==> src/rtl/alu_frame_pkg.sv <==
// Shared types and constants for the framed ALU command sequencer.
// Covers FSM state encoding, STATUS byte layout and counter helpers.
package alu_frame_pkg;

    typedef enum logic [3:0] {
        StIdle,
        StGetOpc,
        StGetA,
        StGetB,
        StGetChk,
        StExec,
        StWaitAlu,
        StTxRes,
        StWaitRes,
        StTxStat,
        StWaitStat
    } state_e;

    localparam logic [7:0] DefaultSyncByte = 8'hA5;

    localparam int unsigned StatusCoutBit   = 0;
    localparam int unsigned StatusZeroBit   = 1;
    localparam int unsigned StatusChkErrBit = 2;
    localparam int unsigned StatusOpErrBit  = 3;
    localparam int unsigned StatusSeqLsb    = 4;

    function automatic logic [7:0] pack_status(input logic [3:0] seq, input logic op_err,
                                               input logic chk_err, input logic zero,
                                               input logic cout);
        logic [7:0] s;
        s                      = '0;
        s[StatusSeqLsb +: 4]   = seq;
        s[StatusOpErrBit]      = op_err;
        s[StatusChkErrBit]     = chk_err;
        s[StatusZeroBit]       = zero;
        s[StatusCoutBit]       = cout;
        return s;
    endfunction

    function automatic logic [7:0] sat_inc8(input logic [7:0] v);
        return (v == 8'hFF) ? v : v + 8'd1;
    endfunction

endpackage

==> src/rtl/alu_frame_ctl_if.sv <==
// UART and ALU handshake bundle between the frame sequencer and its peers.
// The master modport is the sequencer side; slave is the UART/ALU side.
interface alu_frame_ctl_if;
    logic       rx_d_val;
    logic [7:0] rx_data;
    logic       en_rx;
    logic       tx_d_end;
    logic [7:0] tx_data;
    logic       en_tx;
    logic [7:0] alu_data_a;
    logic [7:0] alu_data_b;
    logic [2:0] alu_cs;
    logic       alu_cin;
    logic       en_alu;
    logic [7:0] alu_s;
    logic       alu_zero;
    logic       alu_cout;

    modport master (
        input  rx_d_val, rx_data, tx_d_end, alu_s, alu_zero, alu_cout,
        output en_rx, tx_data, en_tx, alu_data_a, alu_data_b, alu_cs, alu_cin, en_alu
    );

    modport slave (
        output rx_d_val, rx_data, tx_d_end, alu_s, alu_zero, alu_cout,
        input  en_rx, tx_data, en_tx, alu_data_a, alu_data_b, alu_cs, alu_cin, en_alu
    );
endinterface

==> src/rtl/frame_timer.sv <==
// Inter-byte timeout counter: clears on load, counts while enabled, flags the last cycle.
// expire_o is level-true at TIMEOUT_CYC-1; the consumer leaves the counting state at once.
module frame_timer #(
    parameter int unsigned TIMEOUT_CYC = 1_000_000
) (
    input  logic clk,
    input  logic rst_n,
    input  logic clr_i,
    input  logic en_i,
    output logic expire_o
);
    localparam int unsigned CntW = (TIMEOUT_CYC > 1) ? $clog2(TIMEOUT_CYC) : 1;
    localparam logic [CntW-1:0] LastCnt = CntW'(TIMEOUT_CYC - 1);

    logic [CntW-1:0] cnt_q, cnt_d;

    always_comb begin
        cnt_d = cnt_q;
        if (clr_i) begin
            cnt_d = '0;
        end else if (en_i && (cnt_q != LastCnt)) begin
            cnt_d = cnt_q + CntW'(1);
        end
    end

    always_ff @(posedge clk or negedge rst_n) begin
        if (!rst_n) begin
            cnt_q <= '0;
        end else begin
            cnt_q <= cnt_d;
        end
    end

    assign expire_o = (cnt_q == LastCnt);
endmodule

==> src/rtl/alu_frame_ctl.sv <==
// Framed command sequencer: receives SYNC,OPC,A,B,CHK over UART, fires the ALU once
// and replies RES,STATUS; handles resync, inter-byte timeout and error counting.
module alu_frame_ctl
    import alu_frame_pkg::*;
#(
    parameter logic [7:0]  SYNC_BYTE   = DefaultSyncByte,
    parameter int unsigned TIMEOUT_CYC = 1_000_000,
    parameter int unsigned ALU_LAT     = 1
) (
    input  logic                   clk,
    input  logic                   rst_n,
    alu_frame_ctl_if.master        bus,
    output logic                   busy,
    output logic [7:0]             err_cnt
);
    localparam int unsigned LatW = (ALU_LAT > 1) ? $clog2(ALU_LAT) : 1;
    localparam logic [LatW-1:0] LastLat = LatW'(ALU_LAT - 1);

    state_e state_q, state_d;
    logic [7:0] opc_q, opc_d, a_q, a_d, b_q, b_d, res_q, res_d;
    logic [7:0] err_cnt_q, err_cnt_d;
    logic [3:0] seq_q, seq_d;
    logic [LatW-1:0] lat_q, lat_d;
    logic zero_q, zero_d, cout_q, cout_d, chk_err_q, chk_err_d, op_err_q, op_err_d;
    logic en_rx_q, en_rx_d;
    logic timer_clr, timer_en, timer_expire;
    logic chk_err_now, op_err_now;

    frame_timer #(
        .TIMEOUT_CYC(TIMEOUT_CYC)
    ) u_timer (
        .clk     (clk),
        .rst_n   (rst_n),
        .clr_i   (timer_clr),
        .en_i    (timer_en),
        .expire_o(timer_expire)
    );

    assign chk_err_now = (bus.rx_data != (opc_q ^ a_q ^ b_q));
    assign op_err_now  = |opc_q[7:4];

    always_comb begin
        state_d   = state_q;
        opc_d     = opc_q;
        a_d       = a_q;
        b_d       = b_q;
        res_d     = res_q;
        zero_d    = zero_q;
        cout_d    = cout_q;
        chk_err_d = chk_err_q;
        op_err_d  = op_err_q;
        seq_d     = seq_q;
        err_cnt_d = err_cnt_q;
        lat_d     = lat_q;
        timer_clr = 1'b1;
        timer_en  = 1'b0;

        unique case (state_q)
            StIdle: begin
                if (bus.rx_d_val && (bus.rx_data == SYNC_BYTE)) state_d = StGetOpc;
            end
            StGetOpc, StGetA, StGetB, StGetChk: begin
                if (bus.rx_d_val) begin
                    // A byte arriving on the expiry cycle still belongs to the frame.
                    unique case (state_q)
                        StGetOpc: begin opc_d = bus.rx_data; state_d = StGetA;   end
                        StGetA:   begin a_d   = bus.rx_data; state_d = StGetB;   end
                        StGetB:   begin b_d   = bus.rx_data; state_d = StGetChk; end
                        default: begin
                            chk_err_d = chk_err_now;
                            op_err_d  = op_err_now;
                            if (chk_err_now || op_err_now) begin
                                res_d     = 8'h00;
                                zero_d    = 1'b0;
                                cout_d    = 1'b0;
                                err_cnt_d = sat_inc8(err_cnt_q);
                                state_d   = StTxRes;
                            end else begin
                                state_d = StExec;
                            end
                        end
                    endcase
                end else begin
                    timer_clr = 1'b0;
                    timer_en  = 1'b1;
                    if (timer_expire) begin
                        err_cnt_d = sat_inc8(err_cnt_q);
                        state_d   = StIdle;
                    end
                end
            end
            StExec: begin
                lat_d   = '0;
                state_d = StWaitAlu;
            end
            StWaitAlu: begin
                if (lat_q == LastLat) begin
                    res_d   = bus.alu_s;
                    zero_d  = bus.alu_zero;
                    cout_d  = bus.alu_cout;
                    state_d = StTxRes;
                end else begin
                    lat_d = lat_q + LatW'(1);
                end
            end
            StTxRes:   state_d = StWaitRes;
            StWaitRes: if (bus.tx_d_end) state_d = StTxStat;
            StTxStat:  state_d = StWaitStat;
            StWaitStat: begin
                if (bus.tx_d_end) begin
                    seq_d   = seq_q + 4'd1;
                    state_d = StIdle;
                end
            end
            default: state_d = StIdle;
        endcase

        en_rx_d = (state_d inside {StIdle, StGetOpc, StGetA, StGetB, StGetChk});
    end

    always_ff @(posedge clk or negedge rst_n) begin
        if (!rst_n) begin
            state_q   <= StIdle;
            opc_q     <= '0;
            a_q       <= '0;
            b_q       <= '0;
            res_q     <= '0;
            zero_q    <= 1'b0;
            cout_q    <= 1'b0;
            chk_err_q <= 1'b0;
            op_err_q  <= 1'b0;
            seq_q     <= '0;
            err_cnt_q <= '0;
            lat_q     <= '0;
            en_rx_q   <= 1'b0;
        end else begin
            state_q   <= state_d;
            opc_q     <= opc_d;
            a_q       <= a_d;
            b_q       <= b_d;
            res_q     <= res_d;
            zero_q    <= zero_d;
            cout_q    <= cout_d;
            chk_err_q <= chk_err_d;
            op_err_q  <= op_err_d;
            seq_q     <= seq_d;
            err_cnt_q <= err_cnt_d;
            lat_q     <= lat_d;
            en_rx_q   <= en_rx_d;
        end
    end

    always_comb begin
        bus.tx_data = 8'h00;
        if (state_q inside {StTxRes, StWaitRes}) begin
            bus.tx_data = res_q;
        end else if (state_q inside {StTxStat, StWaitStat}) begin
            bus.tx_data = pack_status(seq_q, op_err_q, chk_err_q, zero_q, cout_q);
        end
    end

    assign bus.en_rx      = en_rx_q;
    assign bus.en_tx      = (state_q == StTxRes) || (state_q == StTxStat);
    assign bus.en_alu     = (state_q == StExec);
    assign bus.alu_data_a = a_q;
    assign bus.alu_data_b = b_q;
    assign bus.alu_cs     = opc_q[2:0];
    assign bus.alu_cin    = opc_q[3];
    assign busy           = (state_q != StIdle);
    assign err_cnt        = err_cnt_q;
endmodule

==> src/flat_wrapper.sv <==
// flat-port wrapper written by rule: the top's interface ports become plain ports
module alu_frame_ctl_flat import alu_frame_pkg::*;
#(
    parameter logic [7:0]  SYNC_BYTE   = DefaultSyncByte,
    parameter int unsigned TIMEOUT_CYC = 1_000_000,
    parameter int unsigned ALU_LAT     = 1
)
  (clk, rst_n, busy, err_cnt, bus_rx_d_val, bus_rx_data, bus_tx_d_end, bus_alu_s, bus_alu_zero, bus_alu_cout, bus_en_rx, bus_tx_data, bus_en_tx, bus_alu_data_a, bus_alu_data_b, bus_alu_cs, bus_alu_cin, bus_en_alu);
  alu_frame_ctl_if bus_i ();
  input  logic clk;
  input  logic rst_n;
  output logic busy;
  output logic [7:0] err_cnt;
  input wire logic [$bits(bus_i.rx_d_val)-1:0] bus_rx_d_val;
  input wire logic [$bits(bus_i.rx_data)-1:0] bus_rx_data;
  input wire logic [$bits(bus_i.tx_d_end)-1:0] bus_tx_d_end;
  input wire logic [$bits(bus_i.alu_s)-1:0] bus_alu_s;
  input wire logic [$bits(bus_i.alu_zero)-1:0] bus_alu_zero;
  input wire logic [$bits(bus_i.alu_cout)-1:0] bus_alu_cout;
  output wire logic [$bits(bus_i.en_rx)-1:0] bus_en_rx;
  output wire logic [$bits(bus_i.tx_data)-1:0] bus_tx_data;
  output wire logic [$bits(bus_i.en_tx)-1:0] bus_en_tx;
  output wire logic [$bits(bus_i.alu_data_a)-1:0] bus_alu_data_a;
  output wire logic [$bits(bus_i.alu_data_b)-1:0] bus_alu_data_b;
  output wire logic [$bits(bus_i.alu_cs)-1:0] bus_alu_cs;
  output wire logic [$bits(bus_i.alu_cin)-1:0] bus_alu_cin;
  output wire logic [$bits(bus_i.en_alu)-1:0] bus_en_alu;
  assign bus_i.rx_d_val = bus_rx_d_val;
  assign bus_i.rx_data = bus_rx_data;
  assign bus_i.tx_d_end = bus_tx_d_end;
  assign bus_i.alu_s = bus_alu_s;
  assign bus_i.alu_zero = bus_alu_zero;
  assign bus_i.alu_cout = bus_alu_cout;
  assign bus_en_rx = bus_i.en_rx;
  assign bus_tx_data = bus_i.tx_data;
  assign bus_en_tx = bus_i.en_tx;
  assign bus_alu_data_a = bus_i.alu_data_a;
  assign bus_alu_data_b = bus_i.alu_data_b;
  assign bus_alu_cs = bus_i.alu_cs;
  assign bus_alu_cin = bus_i.alu_cin;
  assign bus_en_alu = bus_i.en_alu;
  alu_frame_ctl #(.SYNC_BYTE(SYNC_BYTE), .TIMEOUT_CYC(TIMEOUT_CYC), .ALU_LAT(ALU_LAT)) u_core (.clk(clk), .rst_n(rst_n), .bus(bus_i), .busy(busy), .err_cnt(err_cnt));
endmodule
==> config.mk <==
export PLATFORM = asap7
export DESIGN_NAME = alu_frame_ctl_flat
export DESIGN_NICKNAME = d
export VERILOG_FILES = /design/src/rtl/alu_frame_pkg.sv /design/src/rtl/alu_frame_ctl_if.sv /design/src/rtl/frame_timer.sv /design/src/rtl/alu_frame_ctl.sv /design/src/flat_wrapper.sv
export SDC_FILE = /design/constraint.sdc
export NUM_CORES = 1
export LEC_CHECK = 0
export BUFFER_PORTS_ARGS = -buffer_cell BUFx4_ASAP7_75t_R
export CAP_MARGIN = 25
export CELL_PAD_IN_SITES_DETAIL_PLACEMENT = 0
export CELL_PAD_IN_SITES_GLOBAL_PLACEMENT = 2
export CORE_UTILIZATION = 40
export CORNER = BC
export DETAILED_ROUTE_END_ITERATION = 6
export GPL_TIMING_DRIVEN = 0
export HOLD_SLACK_MARGIN = 10.0
export PLACE_DENSITY = 0.83
export SLEW_MARGIN = 5
export SYNTH_ARGS = -nofsm -noshare
export SYNTH_HDL_FRONTEND = slang
export SYNTH_SLANG_ARGS = --single-unit
export TNS_END_PERCENT = 50
==> constraint.sdc <==
# times in ps, capacitances in fF
create_clock -name clk -period 330 [get_ports clk]
set_input_delay 66 -clock clk [delete_from_list [all_inputs] [get_ports clk]]
set_output_delay 66 -clock clk [all_outputs]
set_load 1 [all_outputs]
==> run summary, run 1 <==
### Floorplan
* 203 sq um — Total Die Area
* 0.405 — Starting Density
* 14.3 um — height of the chip
* 148 sq um — area inside the core boundary
* 62 — IO Count
* 14.3 um — Die Span X
* 45 — cell row count

### Route
* 1.82 um — average detailed-routed wire length per instance
* 0 — remaining antenna violation count
* 4183 — detailed-route via count
* 0 — number of design rule violations left after detail routing
* 489 um — wire length on M2
* 102 — violation count after the first detailed-routing iteration
* 6.48 — ratio of routed vias to standard cells
* 3 — number of iterations in the first detailed-routing pass
* 565 um — M3 WL
* 71 um — M4 wire len
* 1180 um — routed wire length

### Critical path
* u_core.u_timer.cnt_q[0] — launch instance of the worst register-to-register path
* 7 — logic depth of the worst register-to-register path
* 244 ps — Worst Path Arrival
* bus_tx_data[3] — end point of the critical path
* 67 ps — slack of the worst reg-to-reg path
* 264 ps — Worst Path Required
* u_core.u_timer.cnt_q[14] — Critical R2R Capture
* u_core.state_q[1] — source of the critical timing path
* register to primary output — type of the setup path with the least slack
* register — Worst Setup Start Kind
* 10 — Crit Path Max Fanout
* primary output — type of element capturing the critical path

### Pwr
* 1120 uW — internal power
* 0.145 — clock share of power
* 589 uW — net switching power of the design
* 0.344 — switching fraction of total power
* 0.508 — combinational share of power
* 0.0397 uW — leakage dissipation
* 23200 mW/mm^2 — power density of the placed cells
* 0.347 — Reg power frac
* 4.67 mV — Max rail drop VDD

### Placed design
* 72.0 sq um — Post-Place Cell Area
* 839 um — half-perimeter wire length after placement
* 0.537 — routability congestion estimate from global placement
* 60 — count of buffers inserted at the top-level ports

### STA
* 0.939 — fraction of the cycle the final worst path needs
* 310 ps — final critical-path required period
* 145 ps — transition time at the pin with the least slew margin
* 2.99 ps — clock skew after layout
* 0 — fin. max-slew vios
* 0 ps — Fin Setup TNS
* 0 — final-report hold violation count
* 0.547 — max-slew headroom at the worst pin
* 0 — Setup Viol. Count Final
* false — setup repair after global routing missed its margin
* 3230 MHz — FMAX

### Synth
* 0.107 — xor-xnor portion of the synthesized cell area
* 1 — total number of yosys warnings
* simple AND/OR/NAND/NOR gates — dominant combinational cell family by area after synthesis
* 60.1 sq um — synthesized cell area
* 0.157 — post-synthesis compound-gate area fraction
* 73 — register bit count reported by yosys
* DFFASRHQNx1_ASAP7_75t_R — library cell with the largest summed area after synthesis
* DFFASRHQNx1_ASAP7_75t_R, XNOR2x2_ASAP7_75t_R, NAND2x1_ASAP7_75t_R — synth top area cells
* 0.147 sq um — average cell area after synthesis
* 0.460 — register area share after synthesis
* 408 — cells after synthesis
* 0.460 — Synth top area share
* 34 — number of library cell types mapped by synthesis
* 0.206 — post-synthesis simple-gate area fraction
* 0 — fraction of the mapped netlist area in adder cells

### Global route
* 4035 — vias in the first global route
* 0 — remaining global-route overflow
* 0.0732 — global-route total usage across every layer
* 74 — pin count of the biggest net entering global routing
* 1950 um — first-pass GRT wire length

### Final layout
* 0.371 — share of layout cells above drive strength 1
* 0 — antenna diode count
* 0.498 — Core Util, Final
* 73.8 sq um — final design area excluding fillers
* 22.9% — Layout Area Growth over Synthesis
* 573 — nets

### Clocking
* 9 — total clock buffers created by CTS
* 3 — H-tree levels
* 0 — # resized after CTS
* BUFx4_ASAP7_75t_R — CTS root buf
* 2 — clock tree buffer depth
* done — TritonCTS clock tree
* 17 ps — clock-pin transition on the worst setup and hold timing paths
* 47 ps — clock network latency to the later pin of the worst-skew pair
* 73 — Clock Sinks
* 0 — buffers inserted during post-CTS setup optimization
* 0 — number of buffers added to fix hold violations after cts

### Status
* complete, no violations — result of the run

### Hold path
* 2 — Hold Crit Depth
* input pin to register — type of the most critical hold path

### Job
* 0 — Max-cap violations

-- cell families (layout without fill, tap and decap cells) --
group / after synthesis / after routing
buffers and inverters: 79 / 155
flip-flops: 73 / 73
XOR/XNOR: 40 / 40
AO/OA/AOI/OAI: 83 / 83
AND/OR/NAND/NOR: 132 / 132
other: 1 / 73
-- worst min path at each step --
stage | slack [ps] | end | startpoint
final | 37 | u_core.res_q[7] | bus_alu_s[7]
after CTS | 35 | u_core.res_q[7] | bus_alu_s[7]
after detailed placement | 41 | u_core.err_cnt[7] | u_core.err_cnt[7]
after global placement | 40 | u_core.err_cnt[7] | u_core.err_cnt[7]
after global routing | 33 | u_core.zero_q | bus_alu_zero
after floorplan | 38 | u_core.err_cnt[7] | u_core.err_cnt[7]
-- power groups by stage --
stage                     Clock (uW)  Combinational [uW]  Sequential (uW)
after floorplan                    0                 675              587
after global placement             0                 870              603
after detailed placement           0                 874              605
after CTS                        251                 876              596
after global routing             262                 911              604
final                            247                 870              594
-- cell usage after synthesis --
| cell | number |
|---|---|
| XOR2x2_ASAP7_75t_R | 8 |
| OR3x2_ASAP7_75t_R | 3 |
| OA31x2_ASAP7_75t_R | 1 |
| OAI21x1_ASAP7_75t_R | 10 |
| NOR2x1_ASAP7_75t_R | 8 |
| AOI22x1_ASAP7_75t_R | 1 |
| OR5x1_ASAP7_75t_R | 3 |
| NOR3x1_ASAP7_75t_R | 1 |
| BUFx2_ASAP7_75t_R | 19 |
| AOI21x1_ASAP7_75t_R | 2 |
| OAI22x1_ASAP7_75t_R | 8 |
| OR2x2_ASAP7_75t_R | 5 |
| AND3x1_ASAP7_75t_R | 15 |
| AO21x1_ASAP7_75t_R | 6 |
| OR4x2_ASAP7_75t_R | 2 |
| XNOR2x2_ASAP7_75t_R | 31 |
| XNOR2x1_ASAP7_75t_R | 1 |
| AND5x1_ASAP7_75t_R | 3 |
| AND2x2_ASAP7_75t_R | 15 |
| BUFx6f_ASAP7_75t_R | 1 |
| INVx1_ASAP7_75t_R | 59 |
| AND4x1_ASAP7_75t_R | 12 |
| AND2x4_ASAP7_75t_R | 1 |
| NAND2x1_ASAP7_75t_R | 40 |
| TIEHIx1_ASAP7_75t_R | 1 |
| AO32x1_ASAP7_75t_R | 11 |
| OR5x2_ASAP7_75t_R | 1 |
| NAND3x1_ASAP7_75t_R | 2 |
| OR4x1_ASAP7_75t_R | 5 |
| OR3x1_ASAP7_75t_R | 16 |
| OA211x2_ASAP7_75t_R | 10 |
| AOI211x1_ASAP7_75t_R | 1 |
| OA21x2_ASAP7_75t_R | 33 |
| DFFASRHQNx1_ASAP7_75t_R | 73 |
-- worst max-delay path, cell delays in order, from the launching register on --
cell                     delay [ps]
DFFASRHQNx1_ASAP7_75t_R          54
BUFx2_ASAP7_75t_R                31
AND2x2_ASAP7_75t_R               23
AND2x2_ASAP7_75t_R               17
AOI21x1_ASAP7_75t_R              33
OAI22x1_ASAP7_75t_R              15
BUFx4_ASAP7_75t_R                22
-- cell usage in the layout (no fill, tap or decap), types with 11 or more instances in the layout --
master and n:
AND2x2_ASAP7_75t_R 15, AO32x1_ASAP7_75t_R 11, INVx1_ASAP7_75t_R 59, BUFx2_ASAP7_75t_R 22, OA21x2_ASAP7_75t_R 33, AND4x1_ASAP7_75t_R 12, OR3x1_ASAP7_75t_R 16, DFFASRHQNx1_ASAP7_75t_R 73
AND3x1_ASAP7_75t_R 15, NAND2x1_ASAP7_75t_R 40, BUFx4_ASAP7_75t_R 69, TIEHIx1_ASAP7_75t_R 73, XNOR2x2_ASAP7_75t_R 31
-- flip-flops by register name (all words and copies together) (netlist names) --
signal,flops
u_core.u_timer.cnt_q,20
u_core.bus.alu_data_a,8
u_core.bus.alu_data_b,8
u_core.err_cnt,8
u_core.opc_q,8
u_core.res_q,8
u_core.seq_q,4
u_core.state_q,4
u_core.bus.en_rx,1
u_core.chk_err_q,1
u_core.cout_q,1
u_core.op_err_q,1
u_core.zero_q,1
-- per-stage QoR --
step | power [uW] | instances | hold WS [ps] | worst slack [ps]
after floorplan | 1260 | 480 | 38.1 | 81.8
after global placement | 1470 | 630 | 39.9 | 67.1
after detailed placement | 1480 | 630 | 40.7 | 66.9
after CTS | 1720 | 646 | 35.1 | 18.5
after global routing | 1780 | 646 | 33.3 | 12.2
final | 1710 | 646 | 36.9 | 20.2
-- metal layers --
metal	global-route usage	up-vias	part of all wire
M7	0	-	0
M6	0	0	0
M5	0.0315	0	0.043
M4	0.0185	43	0.060
M3	0.141	206	0.48
M2	0.169	2353	0.42
M1	-	1581	-
-- final cells by class --
type / count / area [sq um]
fillers: 809 / 74.4
multi-input cells: 255 / 28.3
flip-flops and latches: 73 / 27.7
repair buffers: 60 / 6.12
tie cells: 73 / 3.19
well taps: 90 / 2.62
inverters: 59 / 2.58
clock buffers: 15 / 1.78
plain buffers: 20 / 1.53
clock inverters: 1 / 0.0729
Power figures use the tool's default switching activity.
==> inputs of run 2 (changes only) <==
--- a/config.mk
+++ b/config.mk
@@ -9,12 +9,12 @@
 export CAP_MARGIN = 25
 export CELL_PAD_IN_SITES_DETAIL_PLACEMENT = 0
 export CELL_PAD_IN_SITES_GLOBAL_PLACEMENT = 2
-export CORE_UTILIZATION = 40
+export CORE_UTILIZATION = 43
 export CORNER = BC
 export DETAILED_ROUTE_END_ITERATION = 6
 export GPL_TIMING_DRIVEN = 0
 export HOLD_SLACK_MARGIN = 10.0
-export PLACE_DENSITY = 0.83
+export PLACE_DENSITY = 0.89
 export SLEW_MARGIN = 5
 export SYNTH_ARGS = -nofsm -noshare
 export SYNTH_HDL_FRONTEND = slang
==> constraint.sdc (replaced) <==
# times in ps, capacitances in fF
create_clock -name clk -period 390 [get_ports clk]
set_input_delay 78 -clock clk [delete_from_list [all_inputs] [get_ports clk]]
set_output_delay 78 -clock clk [all_outputs]
set_load 1 [all_outputs]
==> run 2 against run 1 <==
Setup slack better by 46 ps. Clock skew is 0.055 ps lower. Final cell count is 0.62% lower. Via count is 0.50% lower. Core utilization is 4.2 points higher. First-iteration DRC count is 0.98% higher. Cell area stayed put. Die area is 6.0% lower. Flip-flop and latch count stayed put. Non-clock buffer count stayed put. Count of clock-buffer cells in the layout is 2 lower. Critical endpoint is now bus_tx_data[1]. Largest cell class unchanged.
==> run summary, run 2 (synthesized netlist as in run 1, its figures left out) <==
### Final layout
* 20 — number of flip-flops in the largest register
* 73.8 sq um — final design area excluding fillers
* 28.3 sq um — total area of multi-input combinational cells
* u_core.u_timer.cnt_q — register name with the most flops
* 753 — fillcell total
* 573 — nets
* 0.371 — share of layout cells above drive strength 1
* 27.7 sq um — Sequential cell area
* 22.9% — Layout Area Growth over Synthesis
* 0 — antenna diode count
* DFFASRHQNx1_ASAP7_75t_R, TIEHIx1_ASAP7_75t_R, BUFx4_ASAP7_75t_R — top library cells by usage in the layout, fill and taps aside

### Route
* 103 — violation count after the first detailed-routing iteration
* 6.48 — ratio of routed vias to standard cells
* 4162 — detailed-route via count
* 0 — remaining antenna violation count
* 1150 um — routed wire length
* 0 — number of design rule violations left after detail routing
* 1.79 um — average detailed-routed wire length per instance
* 3 — number of iterations in the first detailed-routing pass

### Pwr
* 0.0398 uW — leakage dissipation
* 19700 mW/mm^2 — power density of the placed cells
* 5.91 mV — Max rail drop VDD

### Clocking
* 3 — H-tree levels
* 48 ps — clock network latency to the later pin of the worst-skew pair
* 0 — # resized after CTS
* 0 — buffers inserted during post-CTS setup optimization
* done — TritonCTS clock tree
* 17 ps — clock-pin transition on the worst setup and hold timing paths
* 2 — clock tree buffer depth
* 9 — total clock buffers created by CTS
* 0 — number of buffers added to fix hold violations after cts
* BUFx4_ASAP7_75t_R — CTS root buf
* 73 — Clock Sinks

### Critical path
* register — Worst Setup Start Kind
* 10 — Crit Path Max Fanout
* register to primary output — type of the setup path with the least slack
* 7 — logic depth of the worst register-to-register path
* 245 ps — Worst Path Arrival
* u_core.u_timer.cnt_q[0] — launch instance of the worst register-to-register path
* bus_tx_data[1] — end point of the critical path
* 312 ps — Worst Path Required
* 127 ps — slack of the worst reg-to-reg path
* u_core.state_q[1] — source of the critical timing path
* u_core.u_timer.cnt_q[19] — Critical R2R Capture
* primary output — type of element capturing the critical path

### STA
* 0 — fin. max-slew vios
* 0 — final-report hold violation count
* 323 ps — final critical-path required period
* 0 — Setup Viol. Count Final
* 235 ps — transition time at the pin with the least slew margin
* 0.829 — fraction of the cycle the final worst path needs
* false — setup repair after global routing missed its margin
* 3090 MHz — FMAX
* 0 ps — Fin Setup TNS
* 0.264 — max-slew headroom at the worst pin
* 2.93 ps — clock skew after layout

### Global route
* 4067 — vias in the first global route
* 0.0776 — global-route total usage across every layer
* 1910 um — first-pass GRT wire length
* 74 — pin count of the biggest net entering global routing
* 0 — remaining global-route overflow

### Placed design
* 833 um — half-perimeter wire length after placement
* 71.9 sq um — Post-Place Cell Area
* 0.535 — routability congestion estimate from global placement
* 60 — count of buffers inserted at the top-level ports

### Floorplan
* 43 — cell row count
* 13.8 um — height of the chip
* 191 sq um — Total Die Area
* 0.440 — Starting Density
* 13.8 um — Die Span X
* 62 — IO Count
* 137 sq um — area inside the core boundary

### Job
* 0 — Max-cap violations

### Hold path
* input pin to asynchronous set/reset pin — type of the most critical hold path

### Status
* complete, no violations — result of the run

run 2: area by class of cell:
class / instances / area share
repair buffers: 60 / 0.0829
tie cells: 73 / 0.0432
inverters: 59 / 0.0349
flip-flops and latches: 73 / 0.375
well taps: 86 / 0.0340
plain buffers: 20 / 0.0207
clock buffers: 13 / 0.0235
multi-input cells: 255 / 0.383
clock inverters: 3 / 0.00316
run 2: worst min-delay path by stage:
stage | startpoint | endpoint | slack (ps) | cells past startpoint
after floorplan | u_core.err_cnt[7] | u_core.err_cnt[7] | 38 | 1
after global placement | u_core.err_cnt[7] | u_core.err_cnt[7] | 41 | 1
after detailed placement | u_core.err_cnt[7] | u_core.err_cnt[7] | 41 | 1
after CTS | u_core.err_cnt[7] | u_core.err_cnt[7] | 41 | 1
after global routing | u_core.err_cnt[7] | u_core.err_cnt[7] | 42 | 1
final | rst_n | u_core.res_q[0] | 34 | 1
run 2: worst max-delay path, stage by stage, from the launching register on:
cell	delay (ps)
DFFASRHQNx1_ASAP7_75t_R	55
BUFx2_ASAP7_75t_R	31
AND2x2_ASAP7_75t_R	23
AND2x2_ASAP7_75t_R	17
AOI21x1_ASAP7_75t_R	32
OAI22x1_ASAP7_75t_R	15
BUFx4_ASAP7_75t_R	22
run 2: power breakdown:
group	internal (uW)	switching [uW]	total, uW	leakage [uW]
registers	393	110	503	0.00834
logic	445	291	736	0.0299
clock network	116	103	220	0.00161
total	955	504	1460	0.0398
run 2: stage by stage:
stage           util  setup slack [ps]  hold slack (ps)  total power, uW  std cells
2_1_floorplan      -               140             38.1             1070        480
3_3_place_gp   0.526               114             40.9             1240        626
3_5_place_dp   0.526               115             40.8             1250        626
4_1_cts        0.540              66.1             40.9             1470        642
5_1_grt        0.540              57.7             42.1             1510        642
6_report       0.540              66.7             33.6             1460        642
run 2: per-layer routing:
layer	vias to the layer above	share of wire	GRT usage	routed length (um)
M4	55	0.066	0.0219	76
M2	2324	0.39	0.167	447
M6	0	0	0	0
M1	1580	-	-	-
M5	0	0.037	0.0327	43
M7	-	0	0	0
M3	203	0.51	0.159	584
==> inputs of run 3 (changes only) <==
--- a/config.mk
+++ b/config.mk
@@ -5,16 +5,17 @@
 export SDC_FILE = /design/constraint.sdc
 export NUM_CORES = 1
 export LEC_CHECK = 0
+export ABC_AREA = 1
 export BUFFER_PORTS_ARGS = -buffer_cell BUFx4_ASAP7_75t_R
 export CAP_MARGIN = 25
 export CELL_PAD_IN_SITES_DETAIL_PLACEMENT = 0
 export CELL_PAD_IN_SITES_GLOBAL_PLACEMENT = 2
-export CORE_UTILIZATION = 43
+export CORE_UTILIZATION = 36
 export CORNER = BC
 export DETAILED_ROUTE_END_ITERATION = 6
 export GPL_TIMING_DRIVEN = 0
 export HOLD_SLACK_MARGIN = 10.0
-export PLACE_DENSITY = 0.89
+export PLACE_DENSITY = 0.79
 export SLEW_MARGIN = 5
 export SYNTH_ARGS = -nofsm -noshare
 export SYNTH_HDL_FRONTEND = slang
==> constraint.sdc (replaced) <==
# times in ps, capacitances in fF
create_clock -name clk -period 280 [get_ports clk]
set_input_delay 56 -clock clk [delete_from_list [all_inputs] [get_ports clk]]
set_output_delay 56 -clock clk [all_outputs]
set_load 1 [all_outputs]
==> run 3 against run 2 <==
Clock skew grew 0.24 ps. Via count shrank 0.24%. Worst hold slack lost 8.5 ps. Largest power group unchanged. Highest routed layer unchanged.
==> run summary, run 3 <==
### Synth
* 0.145 sq um — average cell area after synthesis
* 1 — total number of yosys warnings
* DFFASRHQNx1_ASAP7_75t_R, INVx1_ASAP7_75t_R, AO21x1_ASAP7_75t_R — synth cell count leaders
* DFFASRHQNx1_ASAP7_75t_R, AO21x1_ASAP7_75t_R, NOR2x1_ASAP7_75t_R — synth top area cells
* 1.00 — Synth async-reset ratio
* 0.439 — register area share after synthesis
* 73 — register bit count reported by yosys
* 0.439 — Synth top area share
* 63.1 sq um — synthesized cell area
* DFFASRHQNx1_ASAP7_75t_R — most common flop cell mapped by yosys
* DFFASRHQNx1_ASAP7_75t_R — library cell with the largest summed area after synthesis
* 436 — cells after synthesis
* DFFASRHQNx1_ASAP7_75t_R — most frequent cell after synthesis
* 31 — number of library cell types mapped by synthesis

### Final layout
* 0 — antenna diode count
* DFFASRHQNx1_ASAP7_75t_R, TIEHIx1_ASAP7_75t_R, BUFx4_ASAP7_75t_R — top library cells by usage in the layout, fill and taps aside
* 937 — fillcell total
* 78.3 sq um — final design area excluding fillers
* u_core.u_timer.cnt_q — register name with the most flops
* 20 — number of flip-flops in the largest register
* 611 — nets
* 24.1% — Layout Area Growth over Synthesis
* 0.283 — share of layout cells above drive strength 1

### Hold path
* input pin to register — type of the most critical hold path

### Route
* 2 — number of iterations in the first detailed-routing pass
* 78 — violation count after the first detailed-routing iteration
* 0 — number of design rule violations left after detail routing
* 581 um — M3 WL
* 4152 — detailed-route via count
* 0 — remaining antenna violation count
* 6.02 — ratio of routed vias to standard cells
* 1.74 um — average detailed-routed wire length per instance
* 65 um — M4 wire len
* 1200 um — routed wire length
* 504 um — wire length on M2

### Critical path
* register — Worst Setup Start Kind
* primary output — type of element capturing the critical path
* 52 ps — longest individual stage delay on the worst path
* 41 ps — slack of the worst reg-to-reg path
* 4 — Crit Path Max Fanout
* BUFx3_ASAP7_75t_R — most prevalent standard cell on the critical path
* 214 ps — Worst Path Arrival
* BUFx3, BUFx3, NOR2x2, AO21x2, INVx2, OAI22x1, BUFx4 — critical-path cell list
* DFFASRHQNx1_ASAP7_75t_R — slowest cell on the critical path
* 224 ps — Worst Path Required
* register to primary output — type of the setup path with the least slack

### STA
* 0 — final-report hold violation count
* 0 — fin. max-slew vios
* 270 ps — final critical-path required period
* 3700 MHz — FMAX
* 0.525 — max-slew headroom at the worst pin
* 152 ps — transition time at the pin with the least slew margin
* 3.18 ps — clock skew after layout
* 0 ps — Fin Setup TNS
* 0 — Setup Viol. Count Final
* 0.966 — fraction of the cycle the final worst path needs

### Clocking
* 48 ps — clock network latency to the later pin of the worst-skew pair
* 0 — number of buffers added to fix hold violations after cts
* done — TritonCTS clock tree
* 73 — Clock Sinks
* 3 — H-tree levels
* 2 — clock tree buffer depth
* BUFx4_ASAP7_75t_R — CTS root buf
* 9 — total clock buffers created by CTS
* 19 ps — clock-pin transition on the worst setup and hold timing paths

### Global route
* 0 — remaining global-route overflow
* 0.0658 — global-route total usage across every layer
* 1930 um — first-pass GRT wire length
* 74 — pin count of the biggest net entering global routing
* 3904 — vias in the first global route

### Placed design
* 61 — count of buffers inserted at the top-level ports
* 0.530 — routability congestion estimate from global placement
* 75.3 sq um — Post-Place Cell Area
* 864 um — half-perimeter wire length after placement

### Floorplan
* 15.2 um — Die Span X
* 48 — cell row count
* 15.2 um — height of the chip
* 0.370 — Starting Density
* 232 sq um — Total Die Area
* 171 sq um — area inside the core boundary
* 62 — IO Count

### Pwr
* 26300 mW/mm^2 — power density of the placed cells
* 5.80 mV — Max rail drop VDD
* 0.0415 uW — leakage dissipation

### Job
* 0 — Max-cap violations

### Status
* complete, no violations — result of the run

## run 3: changes by cell type after synthesis, sizes merged, moves of 8 or more
| cell | before | now |
|---|---|---|
| OA211 | 10 | 1 |
| NAND2 | 40 | 50 |
| INV | 59 | 67 |
| OAI21 | 10 | 25 |
| AO21 | 6 | 47 |
| AO32 | 11 | 0 |
| XNOR2 | 32 | 0 |
| NOR2 | 8 | 51 |
| OA21 | 33 | 6 |
| OR3 | 19 | 1 |
| BUF | 20 | 12 |
| XOR2 | 8 | 37 |
## run 3: cells by family after synthesis
logic type	synth area share
other cells	0.000693
xor+xnor	0.0980
flops	0.439
simple gates	0.242
compound gates	0.155
buf+inv	0.0659
## run 3: final timing paths
check,from,endpoint,cells past startpoint
min,bus_alu_s[7],u_core.res_q[7],3
min in group asynchronous,rst_n,u_core.err_cnt[0],1
max,u_core.state_q[0],bus_tx_data[1],7
max reg2reg,u_core.bus.alu_data_b[5],u_core.err_cnt[0],8
max in group asynchronous,rst_n,u_core.seq_q[0],1
min reg2reg,u_core.err_cnt[7],u_core.err_cnt[7],1
## run 3: through the flow
| stage | worst slack [ps] | total power [uW] | hold slack, ps | util | cells |
|---|---|---|---|---|---|
| after floorplan | 62.1 | 1490 | 36.0 | - | 508 |
| after global placement | 22.2 | 1720 | 37.4 | 0.441 | 665 |
| after detailed placement | 21.9 | 1720 | 38.2 | 0.441 | 665 |
| after CTS | 3.02 | 2050 | 23.5 | 0.454 | 682 |
| after global routing | -1.03 | 2140 | 22.8 | 0.458 | 690 |
| final | 9.53 | 2060 | 25.1 | 0.458 | 690 |
## run 3: cell type report
cell class                      instances  area, sq um  area share
Multi-Input combinational cell        283         31.3       0.400
Clock buffer                           14         1.92      0.0246
Tap cell                               96         2.80      0.0358
Clock inverter                          2        0.175     0.00224
Sequential cell                        73         27.7       0.354
Timing Repair inverter                  1       0.0583    0.000745
Inverter                               67         3.11      0.0397
Timing Repair Buffer                   69         6.93      0.0885
Buffer                                 12         1.11      0.0142
Tie cell                               73         3.19      0.0408
## run 3: timing repair
action	4_1_cts	5_1_grt
setup buffers	1	6
endpoints found under the hold margin	0	0
setup endpoints to repair	8	8
resized for setup	3	6
pin swaps	1	2
gates cloned	0	2
## run 3: per-layer routing
metal  share of wire  GRT usage
M7                 0          0
M6                 0          0
M5             0.039     0.0268
M4             0.054     0.0149
M3              0.48      0.128
M2              0.42      0.152
## run 3: worst max-delay path: cells and delay by family (launching register included)
family | cells | cell delay, ps
buffers and inverters | 4 | 66
and+or+nand+nor | 1 | 11
AOI/OAI and AO/OA | 2 | 36
DFF | 1 | 52
## run 3: where the power goes
part           internal (uW)  total (uW)  switching, uW  leakage (uW)
Clock                    182         328            146       0.00177
Combinational            570        1100            534        0.0317
Sequential               497         629            132       0.00805
Total                   1250        2060            812        0.0415
